The PDK used here is IHP SG13G2 with a modified .lib file: the timing, capacitance and power values were changed, while the .lef, .gds and wire RC files are unchanged. All results below are for the modified .lib, and differ from what the original PDK gives.

==> src/rtl/boot_pkg.sv <==
// Shared constants and FSM encoding for the framed-stream memory boot loader.
package boot_pkg;

    localparam logic [7:0] SYNC_BYTE = 8'h55;
    localparam logic [7:0] CMD_IMEM  = 8'h01;
    localparam logic [7:0] CMD_DMEM  = 8'h02;
    localparam logic [7:0] CMD_RUN   = 8'h03;

    localparam logic [1:0] ERR_NONE  = 2'b00;
    localparam logic [1:0] ERR_CHK   = 2'b01;
    localparam logic [1:0] ERR_RANGE = 2'b10;
    localparam logic [1:0] ERR_CMD   = 2'b11;

    typedef enum logic [3:0] {
        S_IDLE,
        S_CMD,
        S_A0,
        S_A1,
        S_L0,
        S_L1,
        S_DATA,
        S_CHK,
        S_ERR,
        S_RUNNING
    } state_t;

endpackage

==> src/rtl/boot_loader.sv <==
// Framed byte-stream loader for IMEM/DMEM; holds the CPU in reset until a RUN frame.
// Write strobe 1 cycle after each DATA beat; in_ready drops only once RUNNING.
module boot_loader
    import boot_pkg::*;
#(
    parameter int ADDR_W    = 10,
    parameter int MEM_BYTES = 1024
) (
    input  logic              clk,
    input  logic              rst,
    input  logic              in_valid,
    input  logic [7:0]        in_data,
    output logic              in_ready,
    output logic              imem_we,
    output logic              dmem_we,
    output logic [ADDR_W-1:0] mem_addr,
    output logic [7:0]        mem_wdata,
    output logic              cpu_hold,
    output logic              busy,
    output logic              err,
    output logic [1:0]        err_code
);

    state_t      state, next_state;
    logic [15:0] base;
    logic [15:0] len;
    logic [15:0] idx;
    logic [7:0]  acc;
    logic        is_dmem;
    logic        is_run;

    logic        beat;
    logic [15:0] len_full;
    logic        range_bad;
    logic        err_set;
    logic [1:0]  err_val;

    assign beat     = in_valid && in_ready;
    assign in_ready = (state != S_RUNNING);
    assign cpu_hold = (state != S_RUNNING);
    assign busy     = !(state == S_IDLE || state == S_ERR || state == S_RUNNING);

    // Length as it stands on the L1 beat, before the high byte is registered.
    assign len_full  = {in_data, len[7:0]};
    assign range_bad = ({1'b0, base} + {1'b0, len_full}) > 17'(MEM_BYTES);

    always_ff @(posedge clk or negedge rst) begin
        if (!rst) state <= S_IDLE;
        else      state <= next_state;
    end

    always_comb begin
        next_state = state;
        err_set    = 1'b0;
        err_val    = ERR_NONE;
        if (beat) begin
            case (state)
                S_IDLE: if (in_data == SYNC_BYTE) next_state = S_CMD;
                S_CMD: begin
                    if (in_data == CMD_IMEM || in_data == CMD_DMEM) begin
                        next_state = S_A0;
                    end else if (in_data == CMD_RUN) begin
                        next_state = S_CHK;
                    end else begin
                        next_state = S_ERR;
                        err_set    = 1'b1;
                        err_val    = ERR_CMD;
                    end
                end
                S_A0: next_state = S_A1;
                S_A1: next_state = S_L0;
                S_L0: next_state = S_L1;
                S_L1: begin
                    if (range_bad) begin
                        next_state = S_ERR;
                        err_set    = 1'b1;
                        err_val    = ERR_RANGE;
                    end else if (len_full == 16'd0) begin
                        next_state = S_CHK;
                    end else begin
                        next_state = S_DATA;
                    end
                end
                S_DATA: if (idx == len - 16'd1) next_state = S_CHK;
                S_CHK: begin
                    if (in_data != acc) begin
                        next_state = S_ERR;
                        err_set    = 1'b1;
                        err_val    = ERR_CHK;
                    end else if (is_run) begin
                        next_state = S_RUNNING;
                    end else begin
                        next_state = S_IDLE;
                    end
                end
                S_ERR:     if (in_data == SYNC_BYTE) next_state = S_CMD;
                S_RUNNING: next_state = S_RUNNING;
                default:   next_state = S_IDLE;
            endcase
        end
    end

    always_ff @(posedge clk or negedge rst) begin
        if (!rst) begin
            base      <= '0;
            len       <= '0;
            idx       <= '0;
            acc       <= '0;
            is_dmem   <= 1'b0;
            is_run    <= 1'b0;
            err       <= 1'b0;
            err_code  <= ERR_NONE;
            imem_we   <= 1'b0;
            dmem_we   <= 1'b0;
            mem_addr  <= '0;
            mem_wdata <= '0;
        end else begin
            imem_we <= 1'b0;
            dmem_we <= 1'b0;
            if (err_set) begin
                err      <= 1'b1;
                err_code <= err_val;
            end
            if (beat) begin
                case (state)
                    S_IDLE, S_ERR: begin
                        if (in_data == SYNC_BYTE) begin
                            acc      <= '0;
                            idx      <= '0;
                            err      <= 1'b0;
                            err_code <= ERR_NONE;
                        end
                    end
                    S_CMD: begin
                        acc     <= acc ^ in_data;
                        is_dmem <= (in_data == CMD_DMEM);
                        is_run  <= (in_data == CMD_RUN);
                    end
                    S_A0: begin
                        acc       <= acc ^ in_data;
                        base[7:0] <= in_data;
                    end
                    S_A1: begin
                        acc        <= acc ^ in_data;
                        base[15:8] <= in_data;
                    end
                    S_L0: begin
                        acc      <= acc ^ in_data;
                        len[7:0] <= in_data;
                    end
                    S_L1: begin
                        acc       <= acc ^ in_data;
                        len[15:8] <= in_data;
                    end
                    S_DATA: begin
                        acc       <= acc ^ in_data;
                        idx       <= idx + 16'd1;
                        imem_we   <= !is_dmem;
                        dmem_we   <= is_dmem;
                        mem_addr  <= base[ADDR_W-1:0] + idx[ADDR_W-1:0];
                        mem_wdata <= in_data;
                    end
                    default: ;
                endcase
            end
        end
    end

endmodule

==> config.mk <==
export PLATFORM = ihp-sg13g2
export DESIGN_NAME = boot_loader
export DESIGN_NICKNAME = d
export VERILOG_FILES = /design/src/rtl/boot_pkg.sv /design/src/rtl/boot_loader.sv
export SDC_FILE = /design/constraint.sdc
export NUM_CORES = 1
export LEC_CHECK = 0
export BUFFER_PORTS_ARGS = -buffer_cell sg13g2_buf_1
export CAP_MARGIN = 20
export CORE_UTILIZATION = 55
export DETAILED_ROUTE_END_ITERATION = 8
export LIB_FILES = /design/modified/sg13g2_stdcell_typ_1p20V_25C.lib
export PLACE_DENSITY = 0.81
export SLEW_MARGIN = 20
export SYNTH_ARGS = -nofsm -noshare
export SYNTH_HDL_FRONTEND = slang
export SYNTH_SLANG_ARGS = --single-unit
==> constraint.sdc <==
create_clock -name clk -period 5.04 [get_ports clk]
set_input_delay 1.008 -clock clk [delete_from_list [all_inputs] [get_ports clk]]
set_output_delay 1.008 -clock clk [all_outputs]
set_load 0.005 [all_outputs]
==> ihp-sg13g2_excerpts/config.mk <==
# Excerpt of ihp-sg13g2/config.mk
# The design's config.mk overrides what is set with ?=.
export DONT_USE_CELLS += \
sg13g2_lgcp_1 \
sg13g2_sighold \
sg13g2_slgcp_1 \
sg13g2_dfrbp_2
export IO_PLACER_V ?= Metal2
export IO_PLACER_H ?= Metal3
export CORE_MARGIN ?= 17.5
export PLACE_DENSITY ?= 0.65
export MIN_ROUTING_LAYER    ?= Metal2
export MAX_ROUTING_LAYER    ?= Metal5
==> ihp-sg13g2_excerpts/tech.lef <==
# Excerpt of ihp-sg13g2/lef/sg13g2_tech.lef
LAYER Metal1
  TYPE ROUTING ;
  DIRECTION HORIZONTAL ;
  PITCH 0.42 ;
  WIDTH 0.16 ;
END Metal1
LAYER Metal2
  TYPE ROUTING ;
  DIRECTION VERTICAL ;
  PITCH 0.48 ;
  WIDTH 0.20 ;
END Metal2
LAYER Metal3
  TYPE ROUTING ;
  DIRECTION HORIZONTAL ;
  PITCH 0.42 ;
  WIDTH 0.20 ;
END Metal3
LAYER Metal4
  TYPE ROUTING ;
  DIRECTION VERTICAL ;
  PITCH 0.48 ;
  WIDTH 0.20 ;
END Metal4
LAYER Metal5
  TYPE ROUTING ;
  DIRECTION HORIZONTAL ;
  PITCH 0.42 ;
  WIDTH 0.20 ;
END Metal5
# Excerpt of ihp-sg13g2/lef/sg13g2_stdcell.lef
SITE CoreSite
  CLASS CORE ;
  SIZE 0.48 BY 3.78 ;
END CoreSite
==> ihp-sg13g2_excerpts/setRC.tcl <==
# Excerpt of ihp-sg13g2/setRC.tcl
# Resistance in kohm and capacitance in pF, per um of wire. Final timing uses extracted values instead.
set_layer_rc -layer Metal2 -resistance 2.53519E-03 -capacitance 1.69121E-04
set_layer_rc -layer Metal3 -resistance 1.54329E-03 -capacitance 1.82832E-04
set_layer_rc -layer Metal4 -resistance 6.31424E-04 -capacitance 1.66454E-04
set_layer_rc -layer Metal5 -resistance 6.84051E-04 -capacitance 8.57431E-05
set_wire_rc -signal -resistance 2.07259E-03 -capacitance 1.73072E-04
set_wire_rc -clock -resistance 2.48603E-03 -capacitance 1.44812E-04
==> ihp-sg13g2_excerpts/modified/cells.lib <==
/* modified .lib (not the original values) */
/* Excerpt of the modified library that the flow read. It holds, for a selection of cell families,
   the type with the most instances after synthesis of run 1. Some cells of the worst setup path
   after synthesis of run 1 are included. Some of that path's arcs have their delay table, with only
   the index points near the path's slews and loads. Of an arc's conditions, only those that set its
   delay on the path are kept. The other tables are samples, cut to their first index points.
   Everything else is left out. */
/* /design/modified/sg13g2_stdcell_typ_1p20V_25C.lib (modified) */
library (sg13g2_stdcell_typ_1p20V_25C) {
  delay_model : table_lookup;
  capacitive_load_unit (1,pf);
  leakage_power_unit : "1pW";
  time_unit : "1ns";
  voltage_unit : "1V";
  nom_voltage : 1.2;
  power_lut_template (POWER_7x7ds1) {
    variable_1 : input_transition_time;
    variable_2 : total_output_net_capacitance;
  }
  lu_table_template (TIMING_DELAY_7x7ds1) {
    variable_1 : input_net_transition;
    variable_2 : total_output_net_capacitance;
  }
  power_lut_template (passive_POWER_7x1ds1) {
    variable_1 : input_transition_time;
  }
  cell (sg13g2_a21oi_1) {
    area : 9.072;
    cell_leakage_power : 228.954;
    pin (Y) {
      direction : "output";
      function : "!((A1*A2)+B1)";
      max_capacitance : 0.3;
    }
    pin (A1) {
      direction : "input";
      capacitance : 0.002381;
    }
    pin (A2) {
      direction : "input";
      capacitance : 0.0024091;
    }
    pin (B1) {
      direction : "input";
      capacitance : 0.00227385;
    }
  }
  cell (sg13g2_a221oi_1) {
    area : 14.5152;
    pin (Y) {
      direction : "output";
      function : "!((A1*A2)+(B1*B2)+C1)";
      max_capacitance : 0.3;
      timing () {
        related_pin : "B2";
        timing_sense : negative_unate;
        timing_type : combinational;
        when : "(A1 * !A2 * B1 * !C1)";
        cell_rise (TIMING_DELAY_7x7ds1) {
          index_1 ("0.0186, 0.0966, 0.174");
          index_2 ("0.001, 0.0234");
          values ( \
            "0.108409, 0.309969", \
            "0.13763, 0.340966", \
            "0.159064, 0.367984" \
          );
        }
      }
    }
    pin (A1) {
      direction : "input";
      capacitance : 0.00234357;
    }
    pin (A2) {
      direction : "input";
      capacitance : 0.00237195;
    }
    pin (B1) {
      direction : "input";
      capacitance : 0.00231038;
    }
    pin (B2) {
      direction : "input";
      capacitance : 0.00238627;
    }
    pin (C1) {
      direction : "input";
      capacitance : 0.00225616;
    }
  }
  cell (sg13g2_and2_1) {
    area : 9.072;
    cell_leakage_power : 199.535;
    pin (X) {
      direction : "output";
      function : "(A*B)";
      max_capacitance : 0.3;
    }
    pin (A) {
      direction : "input";
      capacitance : 0.00254256;
    }
    pin (B) {
      direction : "input";
      capacitance : 0.00253612;
    }
  }
  cell (sg13g2_and4_1) {
    area : 14.5152;
    pin (X) {
      direction : "output";
      function : "(A*B*C*D)";
      max_capacitance : 0.3;
      timing () {
        related_pin : "C";
        timing_sense : positive_unate;
        timing_type : combinational;
        cell_rise (TIMING_DELAY_7x7ds1) {
          index_1 ("0.0186, 0.0966");
          index_2 ("0.001, 0.0234, 0.039");
          values ( \
            "0.116682, 0.188247, 0.22705", \
            "0.141027, 0.212841, 0.251918" \
          );
        }
      }
    }
    pin (A) {
      direction : "input";
      capacitance : 0.00236977;
    }
    pin (B) {
      direction : "input";
      capacitance : 0.00249579;
    }
    pin (C) {
      direction : "input";
      capacitance : 0.00249119;
    }
    pin (D) {
      direction : "input";
      capacitance : 0.00249915;
    }
  }
  cell (sg13g2_buf_1) {
    area : 7.2576;
    cell_leakage_power : 131.277;
    pin (X) {
      direction : "output";
      function : "A";
      max_capacitance : 0.3;
    }
    pin (A) {
      direction : "input";
      capacitance : 0.00167491;
    }
  }
  cell (sg13g2_buf_2) {
    area : 9.072;
    pin (X) {
      direction : "output";
      function : "A";
      max_capacitance : 0.6;
      timing () {
        related_pin : "A";
        timing_sense : positive_unate;
        timing_type : combinational;
        cell_rise (TIMING_DELAY_7x7ds1) {
          index_1 ("0.0186, 0.0966, 0.174");
          index_2 ("0.001, 0.0468");
          values ( \
            "0.0420512, 0.0946515", \
            "0.0701313, 0.123542", \
            "0.0882998, 0.142822" \
          );
        }
      }
    }
    pin (A) {
      direction : "input";
      capacitance : 0.00193825;
    }
  }
  cell (sg13g2_dfrbpq_1) {
    area : 48.9888;
    cell_leakage_power : 888.298;
    pin (Q) {
      direction : "output";
      function : "IQ";
      max_capacitance : 0.3;
      timing () {
        related_pin : "CLK";
        timing_sense : non_unate;
        timing_type : rising_edge;
        cell_rise (TIMING_DELAY_7x7ds1) {
          index_1 ("0.0186, 0.0966");
          index_2 ("0.001, 0.0234");
          values ( \
            "0.139118, 0.197185", \
            "0.172556, 0.231135" \
          );
        }
      }
    }
    pin (CLK) {
      direction : "input";
      capacitance : 0.00268659;
      internal_power () {
        rise_power (passive_POWER_7x1ds1) {
          index_1 ("0.0186, 0.0966, 0.174");
          values ( \
            "0.0183377, 0.0176964, 0.0177403" \
          );
        }
      }
    }
    pin (D) {
      direction : "input";
      capacitance : 0.00137703;
    }
    pin (RESET_B) {
      direction : "input";
      capacitance : 0.00493406;
    }
    ff (IQ,IQN) {
      clear : "RESET_B'";
      clocked_on : "CLK";
      next_state : "D";
    }
  }
  cell (sg13g2_inv_1) {
    area : 5.4432;
    cell_leakage_power : 71.8236;
    pin (Y) {
      direction : "output";
      function : "!(A)";
      max_capacitance : 0.3;
      timing () {
        related_pin : "A";
        timing_sense : negative_unate;
        timing_type : combinational;
        cell_rise (TIMING_DELAY_7x7ds1) {
          index_1 ("0.0186, 0.0966, 0.174");
          index_2 ("0.001, 0.0234");
          values ( \
            "0.0201534, 0.083199", \
            "0.0390367, 0.124831", \
            "0.0484701, 0.157809" \
          );
        }
      }
    }
    pin (A) {
      direction : "input";
      capacitance : 0.00237998;
    }
  }
  cell (sg13g2_mux2_1) {
    area : 18.144;
    cell_leakage_power : 522.239;
    pin (X) {
      direction : "output";
      function : "(!S*A0)+(S*A1)";
      max_capacitance : 0.3;
      timing () {
        related_pin : "A0";
        timing_sense : positive_unate;
        timing_type : combinational;
        cell_rise (TIMING_DELAY_7x7ds1) {
          index_1 ("0.0186, 0.0966");
          index_2 ("0.001, 0.0234, 0.039");
          values ( \
            "0.0606548, 0.114873, 0.148953", \
            "0.08792, 0.142394, 0.176548" \
          );
        }
      }
      internal_power () {
        related_pin : "S";
        rise_power (POWER_7x7ds1) {
          index_1 ("0.0186, 0.0966, 0.174");
          index_2 ("0.001, 0.0234, 0.039");
          values ( \
            "0.011346, 0.0118217, 0.0118561", \
            "0.0112318, 0.0116834, 0.0117564", \
            "0.0111928, 0.0115559, 0.0116329" \
          );
        }
      }
    }
    pin (A0) {
      direction : "input";
      capacitance : 0.00216883;
    }
    pin (A1) {
      direction : "input";
      capacitance : 0.00225;
    }
    pin (S) {
      direction : "input";
      capacitance : 0.00393924;
    }
  }
  cell (sg13g2_nand2_1) {
    area : 7.2576;
    cell_leakage_power : 129.993;
    pin (Y) {
      direction : "output";
      function : "!(A*B)";
      max_capacitance : 0.3;
    }
    pin (A) {
      direction : "input";
      capacitance : 0.00274163;
    }
    pin (B) {
      direction : "input";
      capacitance : 0.00282921;
    }
  }
  cell (sg13g2_nand4_1) {
    area : 10.8864;
    pin (Y) {
      direction : "output";
      function : "!(A*B*C*D)";
      max_capacitance : 0.3;
      timing () {
        related_pin : "C";
        timing_sense : negative_unate;
        timing_type : combinational;
        cell_fall (TIMING_DELAY_7x7ds1) {
          index_1 ("0.0186, 0.0966, 0.174");
          index_2 ("0.001, 0.0234");
          values ( \
            "0.0760221, 0.246829", \
            "0.100646, 0.275618", \
            "0.117852, 0.300643" \
          );
        }
      }
    }
    pin (A) {
      direction : "input";
      capacitance : 0.00272748;
    }
    pin (B) {
      direction : "input";
      capacitance : 0.00285982;
    }
    pin (C) {
      direction : "input";
      capacitance : 0.00287762;
    }
    pin (D) {
      direction : "input";
      capacitance : 0.00284937;
    }
  }
  cell (sg13g2_nor2_1) {
    area : 7.2576;
    cell_leakage_power : 97.0205;
    pin (Y) {
      direction : "output";
      function : "!(A+B)";
      max_capacitance : 0.3;
    }
    pin (A) {
      direction : "input";
      capacitance : 0.00252376;
    }
    pin (B) {
      direction : "input";
      capacitance : 0.00242282;
    }
  }
  cell (sg13g2_nor2_2) {
    area : 10.8864;
    pin (Y) {
      direction : "output";
      function : "!(A+B)";
      max_capacitance : 0.3;
      timing () {
        related_pin : "B";
        timing_sense : negative_unate;
        timing_type : combinational;
        cell_rise (TIMING_DELAY_7x7ds1) {
          index_1 ("0.0186, 0.0966, 0.174");
          index_2 ("0.001, 0.0234");
          values ( \
            "0.0257805, 0.0824333", \
            "0.0428155, 0.110591", \
            "0.0515812, 0.134139" \
          );
        }
      }
    }
    pin (A) {
      direction : "input";
      capacitance : 0.00481676;
    }
    pin (B) {
      direction : "input";
      capacitance : 0.00465159;
    }
  }
  cell (sg13g2_o21ai_1) {
    area : 9.072;
    cell_leakage_power : 258.346;
    pin (Y) {
      direction : "output";
      function : "!((A1+A2)*B1)";
      max_capacitance : 0.3;
      timing () {
        related_pin : "A1";
        timing_sense : negative_unate;
        timing_type : combinational;
        cell_rise (TIMING_DELAY_7x7ds1) {
          index_1 ("0.0186, 0.0966, 0.174");
          index_2 ("0.001, 0.0234");
          values ( \
            "0.0461206, 0.154303", \
            "0.0657903, 0.176662", \
            "0.07858, 0.195798" \
          );
        }
      }
      internal_power () {
        related_pin : "B1";
        rise_power (POWER_7x7ds1) {
          index_1 ("0.0186, 0.0966, 0.174");
          index_2 ("0.001, 0.0234");
          values ( \
            "0.00255469, 0.00332939", \
            "0.00232333, 0.00297335", \
            "0.00254701, 0.00275514" \
          );
        }
      }
    }
    pin (A1) {
      direction : "input";
      capacitance : 0.00320297;
    }
    pin (A2) {
      direction : "input";
      capacitance : 0.00317357;
    }
    pin (B1) {
      direction : "input";
      capacitance : 0.00304915;
    }
  }
  cell (sg13g2_or2_1) {
    area : 9.072;
    cell_leakage_power : 165.449;
    pin (X) {
      direction : "output";
      function : "(A+B)";
      max_capacitance : 0.3;
      timing () {
        related_pin : "A";
        timing_sense : positive_unate;
        timing_type : combinational;
        cell_rise (TIMING_DELAY_7x7ds1) {
          index_1 ("0.0186, 0.0966, 0.174");
          index_2 ("0.001, 0.0234, 0.039");
          values ( \
            "0.0343837, 0.074628, 0.101122", \
            "0.0570535, 0.0976171, 0.124144", \
            "0.0716732, 0.112767, 0.139268" \
          );
        }
      }
    }
    pin (A) {
      direction : "input";
      capacitance : 0.00222187;
    }
    pin (B) {
      direction : "input";
      capacitance : 0.00206741;
    }
  }
  cell (sg13g2_xnor2_1) {
    area : 14.5152;
    cell_leakage_power : 397.325;
    pin (Y) {
      direction : "output";
      function : "!(A^B)";
      max_capacitance : 0.3;
    }
    pin (A) {
      direction : "input";
      capacitance : 0.00511583;
    }
    pin (B) {
      direction : "input";
      capacitance : 0.00463036;
    }
  }
  cell (sg13g2_xor2_1) {
    area : 14.5152;
    pin (X) {
      direction : "output";
      function : "(A^B)";
      max_capacitance : 0.3;
      timing () {
        related_pin : "B";
        timing_sense : positive_unate;
        timing_type : combinational;
        when : "!A";
        cell_fall (TIMING_DELAY_7x7ds1) {
          index_1 ("0.0186, 0.0966, 0.174");
          index_2 ("0.001, 0.0234, 0.039");
          values ( \
            "0.0777259, 0.136201, 0.169984", \
            "0.107691, 0.167553, 0.201625", \
            "0.128096, 0.189464, 0.223944" \
          );
        }
      }
    }
    pin (A) {
      direction : "input";
      capacitance : 0.0052282;
    }
    pin (B) {
      direction : "input";
      capacitance : 0.00467341;
    }
  }
}
The following results are with the modified .lib, not the original.
---- Word level (Yosys, flattened, before mapping) ----
Index checks and enable logic that the tools add are counted.
word-level totals
  register bits ........................... 85
  bits of input ports ..................... 11
  output and inout bits ................... 26
  word-level logic and storage cells ...... 97
cells by class
  add/subtract/negate cells ............... 4
  magnitude comparators ................... 1
  eq/ne operators ......................... 18
  multiplexer cells ....................... 37
  bitwise gates (word level) .............. 1
  reductions and logical operators ........ 21
operators by type and width
  operator                                                         number
  one-hot mux 4 bit (9 select lines)                               1
  one-hot mux 16 bit (2 select lines)                              1
  2-to-1 mux 4 bit                                                 7
  adder 16 x 16 -> 17 bit                                          1
  greater-than comparator 17 x 11 -> 1 bit, second input constant  1
  adder 16 x 1 -> 16 bit, second input constant                    1
  equality test 16 bit                                             1
  equality test 4 x 3 -> 1 bit, second input constant              4
  equality test 8 x 2 -> 1 bit, second input constant              2
  zero test 16 bit                                                 1
  2-to-1 mux 16 bit                                                1
  2-to-1 mux 2 bit                                                 8
  one-hot mux 8 bit (2 select lines)                               1
  subtractor 16 x 1 -> 16 bit, second input constant               1
  2-to-1 mux 1 bit                                                 15
  AND reduction 2 bit                                              6
  adder 10 bit                                                     1
  AND reduction 3 bit                                              3
  equality test 4 x 2 -> 1 bit, second input constant              2
  equality test 4 bit, second input constant                       2
  equality test 8 x 1 -> 1 bit, second input constant              1
  equality test 8 x 7 -> 1 bit, second input constant              1
  2-to-1 mux 8 bit                                                 1
  inequality test 8 bit                                            1
  14 further kinds                                                 18

---- Depth between registers and ports, before layout ----
Gate-level depths: netlist of run 1.
  word-level depth ........................ 9
  gate-level depth with buffers ........... 14
  gate-level depth less buffers ........... 10

---- Worst setup path before layout of run 1 ----
Ideal clock, no wire load.
  path type ............................... input to register
  start ................................... input in_data[0]
  end ..................................... register idx[15]
  library setup time ...................... 0.105 ns
  arrival ................................. 2.357 ns
  required time ........................... 4.935 ns
  path slack .............................. 2.578 ns
  stages on the path ...................... 12
  path buffers ............................ 2
  cells stage by stage .................... buf_8 nor2b_2 nand4_1 a221oi_1 buf_2 and4_1 and4_1 nand4_1 nor3_2 nand4_1 xor2_1 nor2_2
on the way
  longest elaborated chain between the ends .. 3
RTL lines
  item                                             RTL line            source
  start: declaration                               boot_loader.sv:12   input logic [7:0] in_data,
  equality test 8 x 7 -> 1 bit                     boot_loader.sv:127  if (in_data == SYNC_BYTE) begin
  inequality test 2 x 1 -> 1 bit (no source line)  n/a
  AND reduction 3 bit (no source line)             n/a
  end signal: assignment                           boot_loader.sv:157  idx <= idx + 16'd1;
  end: declaration                                 boot_loader.sv:27   logic [15:0] idx;
Every way passes these cells.
A chain may end at the register's enable or synchronous reset.

---- Worst setup path after layout of run 1 ----
Same ends and word-level chain as after synthesis.

---- Use of the excerpt's cells after synthesis of run 1 ----
cells by type
  cell              number  area (µm²)
  dfrbpq_1          85      4,164.0
  o21ai_1           79      716.7
  buf_1             63      457.2
  nand2_1           61      442.7
  nor2_1            55      399.2
  mux2_1            44      798.3
  xnor2_1           44      638.7
  a21oi_1           29      263.1
  inv_1             21      114.3
  xor2_1            20      290.3
  and2_1            17      154.2
  or2_1             9       81.6
  a221oi_1          8       116.1
  nand4_1           7       76.2
  buf_2             7       63.5
  and4_1            6       87.1
  nor2_2            1       10.9
  other types (15)  118     1,284.3
  all cells         674     10,158.5

---- Slew, load and delay along the worst setup path after synthesis of run 1 ----
Ideal clock, no wire load.
start of the path
  path type ............................... input to register
  arrival at the input port ............... 1.0080 ns
arcs
  cell      arc       transitions   input transition (ns)  load capacitance (pF)  cell delay (ns)
  buf_8     A to X    rise to rise  0.0000                 0.0312                 0.0440
  nor2b_2   B_N to Y  rise to rise  0.0211                 0.0030                 0.0711
  nand4_1   C to Y    rise to fall  0.0292                 0.0046                 0.1070
  a221oi_1  B2 to Y   fall to rise  0.0881                 0.0020                 0.1433
  buf_2     A to X    rise to rise  0.0987                 0.0205                 0.0933
  and4_1    C to X    rise to rise  0.0414                 0.0098                 0.1519
  and4_1    D to X    rise to rise  0.0562                 0.0102                 0.1610
  nand4_1   D to Y    rise to fall  0.0573                 0.0115                 0.1724
  nor3_2    C to Y    fall to rise  0.1586                 0.0135                 0.1185
  nand4_1   D to Y    rise to fall  0.1140                 0.0046                 0.1364
  xor2_1    B to X    fall to fall  0.0904                 0.0045                 0.1147
  nor2_2    B to Y    fall to rise  0.0569                 0.0014                 0.0352
at the end point
  arrival ................................. 2.3568 ns
  required time ........................... 4.9352 ns
  path slack .............................. 2.5785 ns

The following results are with the modified .lib, not the original.
==> results of run 1 <==
-- layout make-up --
class / count / area share [%]
clock buffer: 28 / 5.12
inverter: 21 / 1.06
multi-input combinational: 494 / 49.1
sequential: 85 / 38.7
timing repair buffer: 90 / 6.07
-- state kept, by name, summed over array words and instances (netlist names) --
| name | flops |
|---|---|
| mem_wdata | 8 |
| state | 4 |
| dmem_we | 1 |
| mem_addr | 10 |
| is_dmem | 1 |
| acc | 8 |
| idx | 16 |
| len | 16 |
| err_code | 2 |
| imem_we | 1 |
| err | 1 |
| base | 16 |
| is_run | 1 |
-- critical path: stages --
cell	delay (ns)
buf_1	0.11
nor2b_2	0.11
nand4_1	0.15
a221oi_1	0.45
and4_1	0.26
and4_1	0.18
nand4_1	0.21
nor3_2	0.16
nand4_1	0.15
xor2_1	0.12
nor2_2	0.04
-- metrics by stage --
stage / hold WS [ns] / instances / instance area [um2] / power, uW
after floorplan: 0.208 / 674 / 10200 / 2740
after global placement: 0.230 / 690 / 10200 / 2880
after detailed placement: 0.233 / 690 / 10200 / 2920
after CTS: 0.239 / 718 / 10800 / 3420
after global routing: 0.251 / 718 / 10800 / 3570
final: 0.236 / 718 / 10800 / 3430
-- layer usage --
| metal | track usage (%) | vias up | part of all wire (%) |
|---|---|---|---|
| Metal2 | 24.4 | 2245 | 53 |
| Metal3 | 13.7 | 181 | 42 |
| Metal4 | 0.297 | 2 | 5.2 |
| Metal5 | 0 | - | 0.052 |
| Metal1 | - | 2417 | - |
-- power by group through the flow --
| stage | Sequential [uW] | Clock (uW) | Combinational (uW) |
|---|---|---|---|
| after floorplan | 1980 | 0 | 756 |
| after global routing | 2070 | 528 | 972 |
| final | 2050 | 499 | 881 |
| after global placement | 2050 | 0 | 830 |
| after detailed placement | 2060 | 0 | 866 |
| after CTS | 2050 | 503 | 871 |
-- logic make-up after synthesis --
family                 after synthesis
buffers and inverters               95
flip-flops                          85
multiplexers                        44
AND/OR/NAND/NOR                    247
AO/OA/AOI/OAI                      139
XOR/XNOR                            64
-- how the worst max path moves through the flow --
stage          startpoint      end  cells past startpoint
2_1_floorplan  in_data[0]  idx[15]                     12
3_3_place_gp   in_data[0]  idx[15]                     11
3_5_place_dp   in_data[0]  idx[15]                     11
4_1_cts        in_data[0]  idx[15]                     11
5_1_grt        in_data[0]  idx[15]                     11
6_report       in_data[0]  idx[15]                     11
-- layout by cell type, fill, tap and decap left out, drive strengths merged --
cell type,n
buf,118
dfrbpq,85
o21ai,79
nand2,61
nor2,56
xnor2,44
mux2,44
a21oi,29
nand2b,21
inv,21
xor2,20
and2,17
nor4,14
a21o,14
nor3,14
nand3,13
nor2b,11
or2,9
nand3b,9
a22oi,9
a221oi,8
nand4,7
and4,6
and3,4
or4,3
or3,2
==> metrics.md, run 1 <==
| Metric | Value |
|---|---|
| Syn nets | 685 |
| Area occupied by multi-input gates | 0.00528 mm2 |
| Initial Util | 56.7% |
| Fmax | 0.352 GHz |
| Pre-antenna DRT Iters | 4 |
| Xor-xnor portion of the synthesized cell area | 9.14% |
| Top-count cell post-synth | dfrbpq_1 |
| Register area | 0.00416 mm2 |
| FF-to-FF End | idx[15] |
| NumNets Final | 720 |
| FF-to-FF Start | state[0] |
| Clock Path Buffers | 2 |
| Worst skew pair latency | 0.22 ns |
| Die area | 0.0292 mm2 |
| Cts hold-fix bufs | 0 |
| Post-synthesis mux area share | 7.86% |
| Routed vias/inst | 6.75 |
| Simple-gate share of the synthesized area | 21.5% |
| Worst Hold End | mem_addr[4] |
| Setup TNS | 0 ns |
| DR vias | 4,845 |
| Gate Count Post-Synth | 674 |
| Final hold vios | 0 |
| CTS sink cnt | 85 |
| Status | finished, violations left |
| CORE AREA | 0.0179 mm2 |
| Boundary pin count | 37 |
| Maximum fanout along the worst path | 8 |
| Top-area cell type share of the netlist area | 41.0% |
| CTS tree | built |
| PortBufs | 36 |
| Fillcell total | 926 |
| Metal4 WL | 995 um |
| Tot GR Track Use | 9.30% |
| Netlist Area Pre-Place | 0.0102 mm2 |
| Synth top area cells | dfrbpq_1 41%, mux2_1 7.9%, o21ai_1 7.1% |
| Final Worst Setup Slack | 2.20 ns |
| Critical path class | input pin to flip-flop |
| Min-Delay Path Depth | 2 |
| Post-DP HPWL | 15,100 um |
| Pwr per Cell Area | 319 mW/mm2 |
| # setup viols final | 0 |
| Combinational fraction of design power | 25.7% |
| Relative slew margins | 81.0% |
| Synth unique cells | 32 |
| Post-DRT Antenna Nets | 0 |
| Flop pwr share | 59.8% |
| Peak VDD IR | 0.00290 V |
| Width of the die | 171 um |
| Total CTS buffers | 17 |
| Final slew viol count | 0 |
| Worst EP required | 5.15 ns |
| Final min period | 2.84 ns |
| First DRT Iteration DRCs | 412 |
| # resized after CTS | 0 |
| LEAKAGE | 0.691 uW |
| Startpoint Class | input pin |
| H-Tree Level Count | 4 |
| Largest net degree at the start of global routing | 17 |
| Reg2reg path depth | 11 |
| Row count | 35 |
| Final core utilization | 60.1% |
| Synthesized flop and latch total | 85 |
| Internal power | 2710 uW |
| Clk_skew | 0.00505 ns |
| Post-CTS Setup Inserts | 0 |
| Primary FF master, synth | dfrbpq_1 |
| Post-synthesis compound-gate area fraction | 13.5% |
| Final worst path period share | 56.3% |
| Die Span Y | 171 um |
| Max Cap Viol | 0 |
| Share of layout cells above drive strength 1 | 4.32% |
| RD Place Congestion | 0.496 |
| Count of antenna diodes in the layout | 0 |
| Sequential area share after synthesis | 41.0% |
| Metal2 wire length | 10,100 um |
| Mapped Avg Cell Area | 15.1 um2 |
| Largest family of logic cells by synthesized area | simple AND/OR/NAND/NOR gates |
| Clk pwr share | 14.5% |
| Initial antenna violation count | 0 |
| WL Metal3 | 8150 um |
| Dominant cell type by area after synthesis | dfrbpq_1 |
| Worst Max-Slew Pin Slew | 0.476 ns |
| Max-fanout violation count | 1 |
| Remaining DRCs | 0 |
| Worst Hold Class | flip-flop to flip-flop |
| CTS clk-pin slew, worst paths | 0.02 ns |
| Routed wire length | 19,300 um |
| Grt ovf | 0 |
| Warnings, synthesis | 1 |
| Global-route wire length before repair | 31,000 um |
| Reg2reg setup slack | 2.93 ns |
| Layout area overhead | 5.98% |
| RSZ-0062 raised after global routing | false |
| Setup WS pre-CTS | 2.00 ns |
| Data arrival, critical path | 2.95 ns |
| Clock root buffer | buf_4 |
| HP Start | mem_addr[4] |
| Routed WL per cell | 26.9 um |
| Sw Ratio | 21.0% |
| Tap cells | 0 |
| CP Capture Type | flip-flop |
| Failing checks | max-fanout violations |
| Sw Pwr | 720 uW |
| Top cells by count, synth | 85 x dfrbpq_1, 79 x o21ai_1, 63 x buf_1, 61 x nand2_1, 55 x nor2_1 |
| Vias in the first global route | 4,740 |
Note: power is estimated with default switching activity, not from simulation.
==> run 2: changes to the inputs <==
Settings changed: PLACE_DENSITY 0.81 to 0.84.
Clock period 5.04 ns to 2.6 ns, I/O delays scaled along.
The following results are with the modified .lib, not the original.
==> run 2 against run 1 <==
  * Clock skew decreased by 0.0010 ns
  * Worst hold slack lost 0.00084 ns
  * First-iteration DRC count grew 20%
  * Count of clock-buffer cells in the layout stayed put
  * Via count grew 4.9%
  * Combinational power up 99%
  * The flow still finishes with violations (max-fanout violations)
  * Register-to-register slack worse by 2.4 ns
  * Clock power rose by 96%
  * Largest power group unchanged
  * Global-route usage is 0.42 points higher
  * Routed wire length grew 4.4%
  * Largest cell class unchanged
  * Total power is 95% higher
  * Flip-flop and latch count unchanged
==> metrics.md, run 2 (same netlist as run 1, synthesis figures left out) <==
| Metric | Value |
|---|---|
| Cts hold-fix bufs | 0 |
| Layout area overhead | 6.41% |
| Crit-path max cell delay | 0.25 ns |
| Count of antenna diodes in the layout | 0 |
| Most common cell after layout, fill and taps aside | buf_1 |
| Cell depth of the worst setup path | 11 |
| DR vias | 5,083 |
| Row count | 35 |
| Clock root buffer | buf_4 |
| Vias in the first global route | 4,882 |
| Clk_skew | 0.00403 ns |
| Final min period | 2.11 ns |
| # resized after CTS | 0 |
| Worst Max-Slew Pin Slew | 0.384 ns |
| Largest net degree at the start of global routing | 17 |
| CP Capture Type | flip-flop |
| Fillcell total | 914 |
| Remaining DRCs | 0 |
| CORE AREA | 0.0179 mm2 |
| Max-fanout violation count | 1 |
| CTS tree | built |
| PortBufs | 36 |
| NumNets Final | 726 |
| FF-to-FF End | state[1] |
| Width of the die | 171 um |
| Setup TNS | 0 ns |
| Failing checks | max-fanout violations |
| Metal2 wire length | 9990 um |
| Fmax | 0.474 GHz |
| # setup viols final | 0 |
| Clock Path Buffers | 2 |
| Critical Path, Cell by Cell | buf_1 -> nor2b_1 -> nand4_1 -> a221oi_1 -> and4_1 -> and4_1 -> nand4_1 -> nor3_2 -> nand4_1 -> xor2_1 -> nor2_2 |
| Initial antenna violation count | 0 |
| Pwr Total | 6710 uW |
| Total CTS buffers | 17 |
| Post-DRT Antenna Nets | 0 |
| FF-to-FF Start | len[0] |
| Worst setup startpoint | in_data[2] |
| Startpoint Class | input pin |
| Grt ovf | 0 |
| First DRT Iteration DRCs | 493 |
| RSZ-0062 raised after global routing | false |
| Buf/Inv on CP | 1 |
| Worst Hold Class | flip-flop to flip-flop |
| RD Place Congestion | 0.491 |
| Share of layout cells above drive strength 1 | 4.28% |
| Metal4 WL | 1890 um |
| Relative slew margins | 84.7% |
| Final slew viol count | 0 |
| Boundary pin count | 37 |
| Pre-antenna DRT Iters | 4 |
| H-Tree Level Count | 4 |
| Status | finished, violations left |
| Worst setup path end | idx[15] |
| Maximum fanout along the worst path | 5 |
| Peak VDD IR | 0.00402 V |
| Max Cap Viol | 0 |
| Routed vias/inst | 7.02 |
| Initial Util | 56.7% |
| Global-route wire length before repair | 32,600 um |
| Pwr per Cell Area | 620 mW/mm2 |
| Final hold vios | 0 |
| Worst skew pair latency | 0.22 ns |
| Cell family with most CP delay | simple AND/OR/NAND/NOR gates |
| Post-CTS Setup Inserts | 0 |
| WL Metal3 | 8270 um |
| Leading registers by flop count | base (16), idx (16), len (16) |
| Commonest non-fill, non-tap cells in the layout | 96 x buf_1, 85 x dfrbpq_1, 79 x o21ai_1, 61 x nand2_1, 55 x nor2_1 |
| Tap cells | 0 |
| LEAKAGE | 0.687 uW |
| Routed wire length | 20,100 um |
| CTS clk-pin slew, worst paths | 0.02 ns |
| Post-DP HPWL | 15,400 um |
| Die area | 0.0292 mm2 |
| Worst EP required | 2.71 ns |
| Critical path class | input pin to flip-flop |
| CTS sink cnt | 85 |
| Slowest CP cell | a221oi_1 |
| Reg2reg path depth | 11 |
| Critical path's most frequent cell | nand4_1 |
| Final worst path period share | 81.1% |
| Die Span Y | 171 um |
| Routed WL per cell | 27.8 um |
| DP Area | 0.0103 mm2 |
| Data arrival, critical path | 2.21 ns |
| Final Cell Area | 0.0108 mm2 |
| Reg2reg setup slack | 0.53 ns |
| Tot GR Track Use | 9.72% |
## run 2: changes by cell type in the layout (fill, tap and decap cells not counted)
cell / before / now
buf_1: 90 / 96
## run 2: worst min path at each step
stage | from | end | cells after the start
after global routing | mem_wdata[2] | mem_wdata[2] | 2
after global placement | mem_addr[4] | mem_addr[4] | 2
after floorplan | is_dmem | imem_we | 1
final | mem_addr[3] | mem_addr[3] | 2
after CTS | mem_wdata[2] | mem_wdata[2] | 2
after detailed placement | mem_wdata[2] | mem_wdata[2] | 2
## run 2: power breakdown
part | internal [uW] | switching (uW)
combinational | 883 | 867
sequential | 3740 | 235
clock | 636 | 341
total | 5260 | 1440
## run 2: worst reg2reg max path, stage delays in order, from the launching register on
cell      delay [ns]
dfrbpq_1        0.20
buf_1           0.11
and2_1          0.10
a221oi_1        0.19
nand3b_1        0.12
nand3_1         0.15
a221oi_1        0.39
a21oi_1         0.15
a221oi_1        0.20
or4_1           0.13
nand4_1         0.15
nand3_1         0.07
## run 2: metrics by stage
| stage | hold slack [ns] | instances | setup WS [ns] | util [%] |
|---|---|---|---|---|
| after detailed placement | 0.232 | 696 | 0.325 | 57.3 |
| after global placement | 0.230 | 696 | 0.404 | 57.3 |
| after global routing | 0.253 | 724 | 0.348 | 60.4 |
| after floorplan | 0.208 | 674 | 0.626 | - |
| final | 0.235 | 724 | 0.492 | 60.4 |
| after CTS | 0.239 | 724 | 0.537 | 60.4 |
## run 2: metal layers
metal   share of wire [%]  GRT usage, %  vias to the layer above
Metal1                  -             -                     2434
Metal2                 50          26.0                     2343
Metal5              0.025             0                        -
Metal4                9.4         0.453                        4
Metal3                 41          13.8                      302
## run 2: area by class of cell
| class | count | area [um2] | area share, % |
|---|---|---|---|
| flip-flops and latches | 85 | 4160 | 38.5 |
| inverters | 21 | 114 | 1.06 |
| repair buffers | 96 | 697 | 6.45 |
| multi-input cells | 494 | 5280 | 48.9 |
| clock buffers | 28 | 552 | 5.10 |
==> run 3: changes to the inputs <==
Settings changed: ABC_AREA set to 1.
Clock period 2.6 ns to 1.87 ns, I/O delays scaled along.
The following results are with the modified .lib, not the original.
==> run 3 against run 2 <==
  * The flow still finishes with violations (max-fanout violations)
  * Total power up 51%
  * Core utilization up 1.6 points
  * Routed wire length is 15% lower
  * Combinational power increased by 47%
  * Clock skew grew 0.00089 ns
  * Via count decreased by 9.3%
  * Clock power grew 36%
  * Sequential power grew 56%
  * Global-route usage down 1.1 points
  * Die area fell by 6.2%
  * Critical endpoint is now idx[8]
  * Largest power group unchanged
==> metrics.md, run 3 <==
| Metric | Value |
|---|---|
| Worst skew pair latency | 0.22 ns |
| Top-count cell post-synth | nor2_1 |
| Share of layout cells above drive strength 1 | 10.5% |
| Netlist Area Pre-Place | 0.00938 mm2 |
| Leading registers by flop count | base (16), idx (16), len (16) |
| Startpoint Class | input pin |
| Syn nets | 668 |
| Final Cell Area | 0.0104 mm2 |
| CTS clk-pin slew, worst paths | 0.02 ns |
| H-Tree Level Count | 4 |
| Post-DRT Antenna Nets | 0 |
| Largest net degree at the start of global routing | 17 |
| Boundary pin count | 37 |
| Pwr per Cell Area | 976 mW/mm2 |
| Relative slew margins | 88.8% |
| Clock Path Buffers | 2 |
| DP Area | 0.00950 mm2 |
| Grt ovf | 0 |
| Clk_skew | 0.00492 ns |
| Max-fanout violation count | 1 |
| Critical path class | input pin to flip-flop |
| Commonest non-fill, non-tap cells in the layout | 115 x buf_1, 96 x nor2_1, 81 x dfrbpq_1, 75 x o21ai_1, 70 x nand2_1 |
| Min-Delay Path Depth | 2 |
| Global-route wire length before repair | 26,900 um |
| Synth top area cells | dfrbpq_1 44%, nor2_1 7.5%, o21ai_1 7.3% |
| Count of antenna diodes in the layout | 0 |
| Gate Count Post-Synth | 657 |
| Worst EP required | 1.98 ns |
| Remaining DRCs | 0 |
| First DRT Iteration DRCs | 348 |
| CTS tree | built |
| RSZ-0062 raised after global routing | true |
| Sequential area share after synthesis | 44.4% |
| FF-to-FF End | state[0] |
| Final slew viol count | 0 |
| Initial antenna violation count | 0 |
| Routed WL per cell | 22.5 um |
| Post-DP HPWL | 13,000 um |
| Mapped Avg Cell Area | 14.3 um2 |
| Synthesized flop and latch total | 85 |
| Primary FF master, synth | dfrbpq_1 |
| Pre-antenna DRT Iters | 5 |
| Routed wire length | 17,200 um |
| Final min period | 1.80 ns |
| Warnings, synthesis | 1 |
| Layout area overhead | 10.4% |
| FF-to-FF Start | len[1] |
| Maximum fanout along the worst path | 7 |
| Clock root buffer | buf_4 |
| Data arrival, critical path | 1.91 ns |
| CORE AREA | 0.0167 mm2 |
| Initial Util | 56.1% |
| Fillcell total | 881 |
| Most common cell after layout, fill and taps aside | buf_1 |
| Final hold vios | 0 |
| Worst Hold Class | flip-flop to flip-flop |
| RD Place Congestion | 0.486 |
| Worst Max-Slew Pin Slew | 0.280 ns |
| Row count | 34 |
| Tot GR Track Use | 8.67% |
| Status | finished, violations left |
| NumNets Final | 765 |
| Reg2reg setup slack | 0.08 ns |
| Reg2reg path depth | 22 |
| HP Start | mem_addr[2] |
| Failing checks | max-fanout violations |
| Final worst path period share | 96.2% |
| Total CTS buffers | 17 |
| Pwr Total | 10,100 uW |
| LEAKAGE | 0.604 uW |
| Vias in the first global route | 4,274 |
| Dominant cell type by area after synthesis | dfrbpq_1 |
| Setup WS pre-CTS | -0.0271 ns |
| CTS sink cnt | 85 |
| Fmax | 0.556 GHz |
| Die Span Y | 166 um |
| Final Worst Setup Slack | 0.0703 ns |
| Top cells by count, synth | 97 x nor2_1, 85 x dfrbpq_1, 75 x o21ai_1, 71 x nand2_1, 69 x inv_1 |
| Routed vias/inst | 6.04 |
| Max Cap Viol | 0 |
| Tap cells | 0 |
| Peak VDD IR | 0.0105 V |
| Width of the die | 166 um |
| DR vias | 4,608 |
| Die area | 0.0274 mm2 |
| PortBufs | 36 |
| CP Capture Type | flip-flop |
| Synth unique cells | 29 |
| Top-area cell type share of the netlist area | 44.4% |
| Worst Hold End | mem_addr[2] |
| # setup viols final | 0 |
[run 3: cell count changes in the layout (fill, tap and decap cells not counted), moves of 10 or more]
| cell | before | now |
|---|---|---|
| a21o_1 | 14 | 0 |
| and2_1 | 17 | 3 |
| buf_1 | 96 | 115 |
| inv_1 | 21 | 69 |
| mux2_1 | 44 | 0 |
| nand2_2 | 0 | 10 |
| nand2b_1 | 21 | 6 |
| nor2_1 | 55 | 96 |
| nor2b_1 | 10 | 39 |
| nor3_2 | 1 | 12 |
| xnor2_1 | 44 | 30 |
[run 3: logic make-up (layout without fill, tap and decap cells)]
kind of cell | Yosys count | count (layout) | share of synthesized area [%]
XOR/XNOR | 50 | 50 | 7.74
flip-flops | 85 | 85 | 44.4
AO/OA/AOI/OAI | 107 | 107 | 10.4
AND/OR/NAND/NOR | 298 | 298 | 27.5
buffers and inverters | 117 | 223 | 9.93
[run 3: power breakdown]
part,total [uW],internal (uW),switching (uW)
sequential,6200,5810,390
clock,1330,884,450
combinational,2570,1270,1300
[run 3: through the flow]
| stage | cells | hold slack, ns | util [%] | TNS [ns] |
|---|---|---|---|---|
| 5_1_grt | 763 | 0.255 | 61.9 | -0.427 |
| 3_5_place_dp | 700 | 0.237 | 56.8 | -0.0446 |
| 3_3_place_gp | 700 | 0.233 | 56.8 | 0 |
| 4_1_cts | 728 | 0.243 | 60.1 | 0 |
| 6_report | 763 | 0.238 | 61.9 | 0 |
| 2_1_floorplan | 657 | 0.208 | - | 0 |
[run 3: cell type report]
class / count / area (um2) / area share (%)
flip-flops and latches: 85 / 4170 / 40.3
clock buffers: 28 / 552 / 5.33
repair buffers: 117 / 853 / 8.24
inverters: 78 / 463 / 4.47
multi-input cells: 455 / 4310 / 41.7
[run 3: worst max path at each step]
| stage | startpoint | to | slack, ns | cells after the start |
|---|---|---|---|---|
| after floorplan | in_data[2] | idx[14] | 0.14 | 20 |
| after global placement | in_data[1] | idx[14] | 0.04 | 21 |
| after detailed placement | in_data[1] | idx[14] | -0.03 | 21 |
| after CTS | len[1] | state[0] | 0.04 | 18 |
| after global routing | len[1] | state[0] | -0.09 | 22 |
| final | in_data[1] | idx[8] | 0.07 | 24 |
[run 3: what timing repair did]
action | CTS | global route
setup endpoints to repair | 0 | 9
resized for setup | 0 | 11
hold buffers | 0 | 0
setup buffers | 0 | 35
[run 3: critical path, stage by stage]
cell	delay [ns]
buf_2	0.06
inv_8	0.03
nand4_1	0.10
nor4_2	0.13
o21ai_1	0.08
inv_2	0.04
nand2_2	0.06
nor3_2	0.10
nand2_2	0.06
nor2b_2	0.06
nor2b_2	0.11
nand2_2	0.07
nor3_2	0.10
buf_1	0.07
buf_1	0.04
buf_1	0.04
buf_1	0.04
buf_1	0.04
buf_1	0.05
buf_1	0.05
buf_1	0.05
buf_1	0.06
o21ai_1	0.04
nor2_1	0.05
[run 3: layer usage]
metal	track usage (%)	wire length (um)	up-vias
Metal1	-	-	2363
Metal5	0	29	-
Metal4	0.101	850	3
Metal2	22.8	9220	2093
Metal3	12.9	7090	149
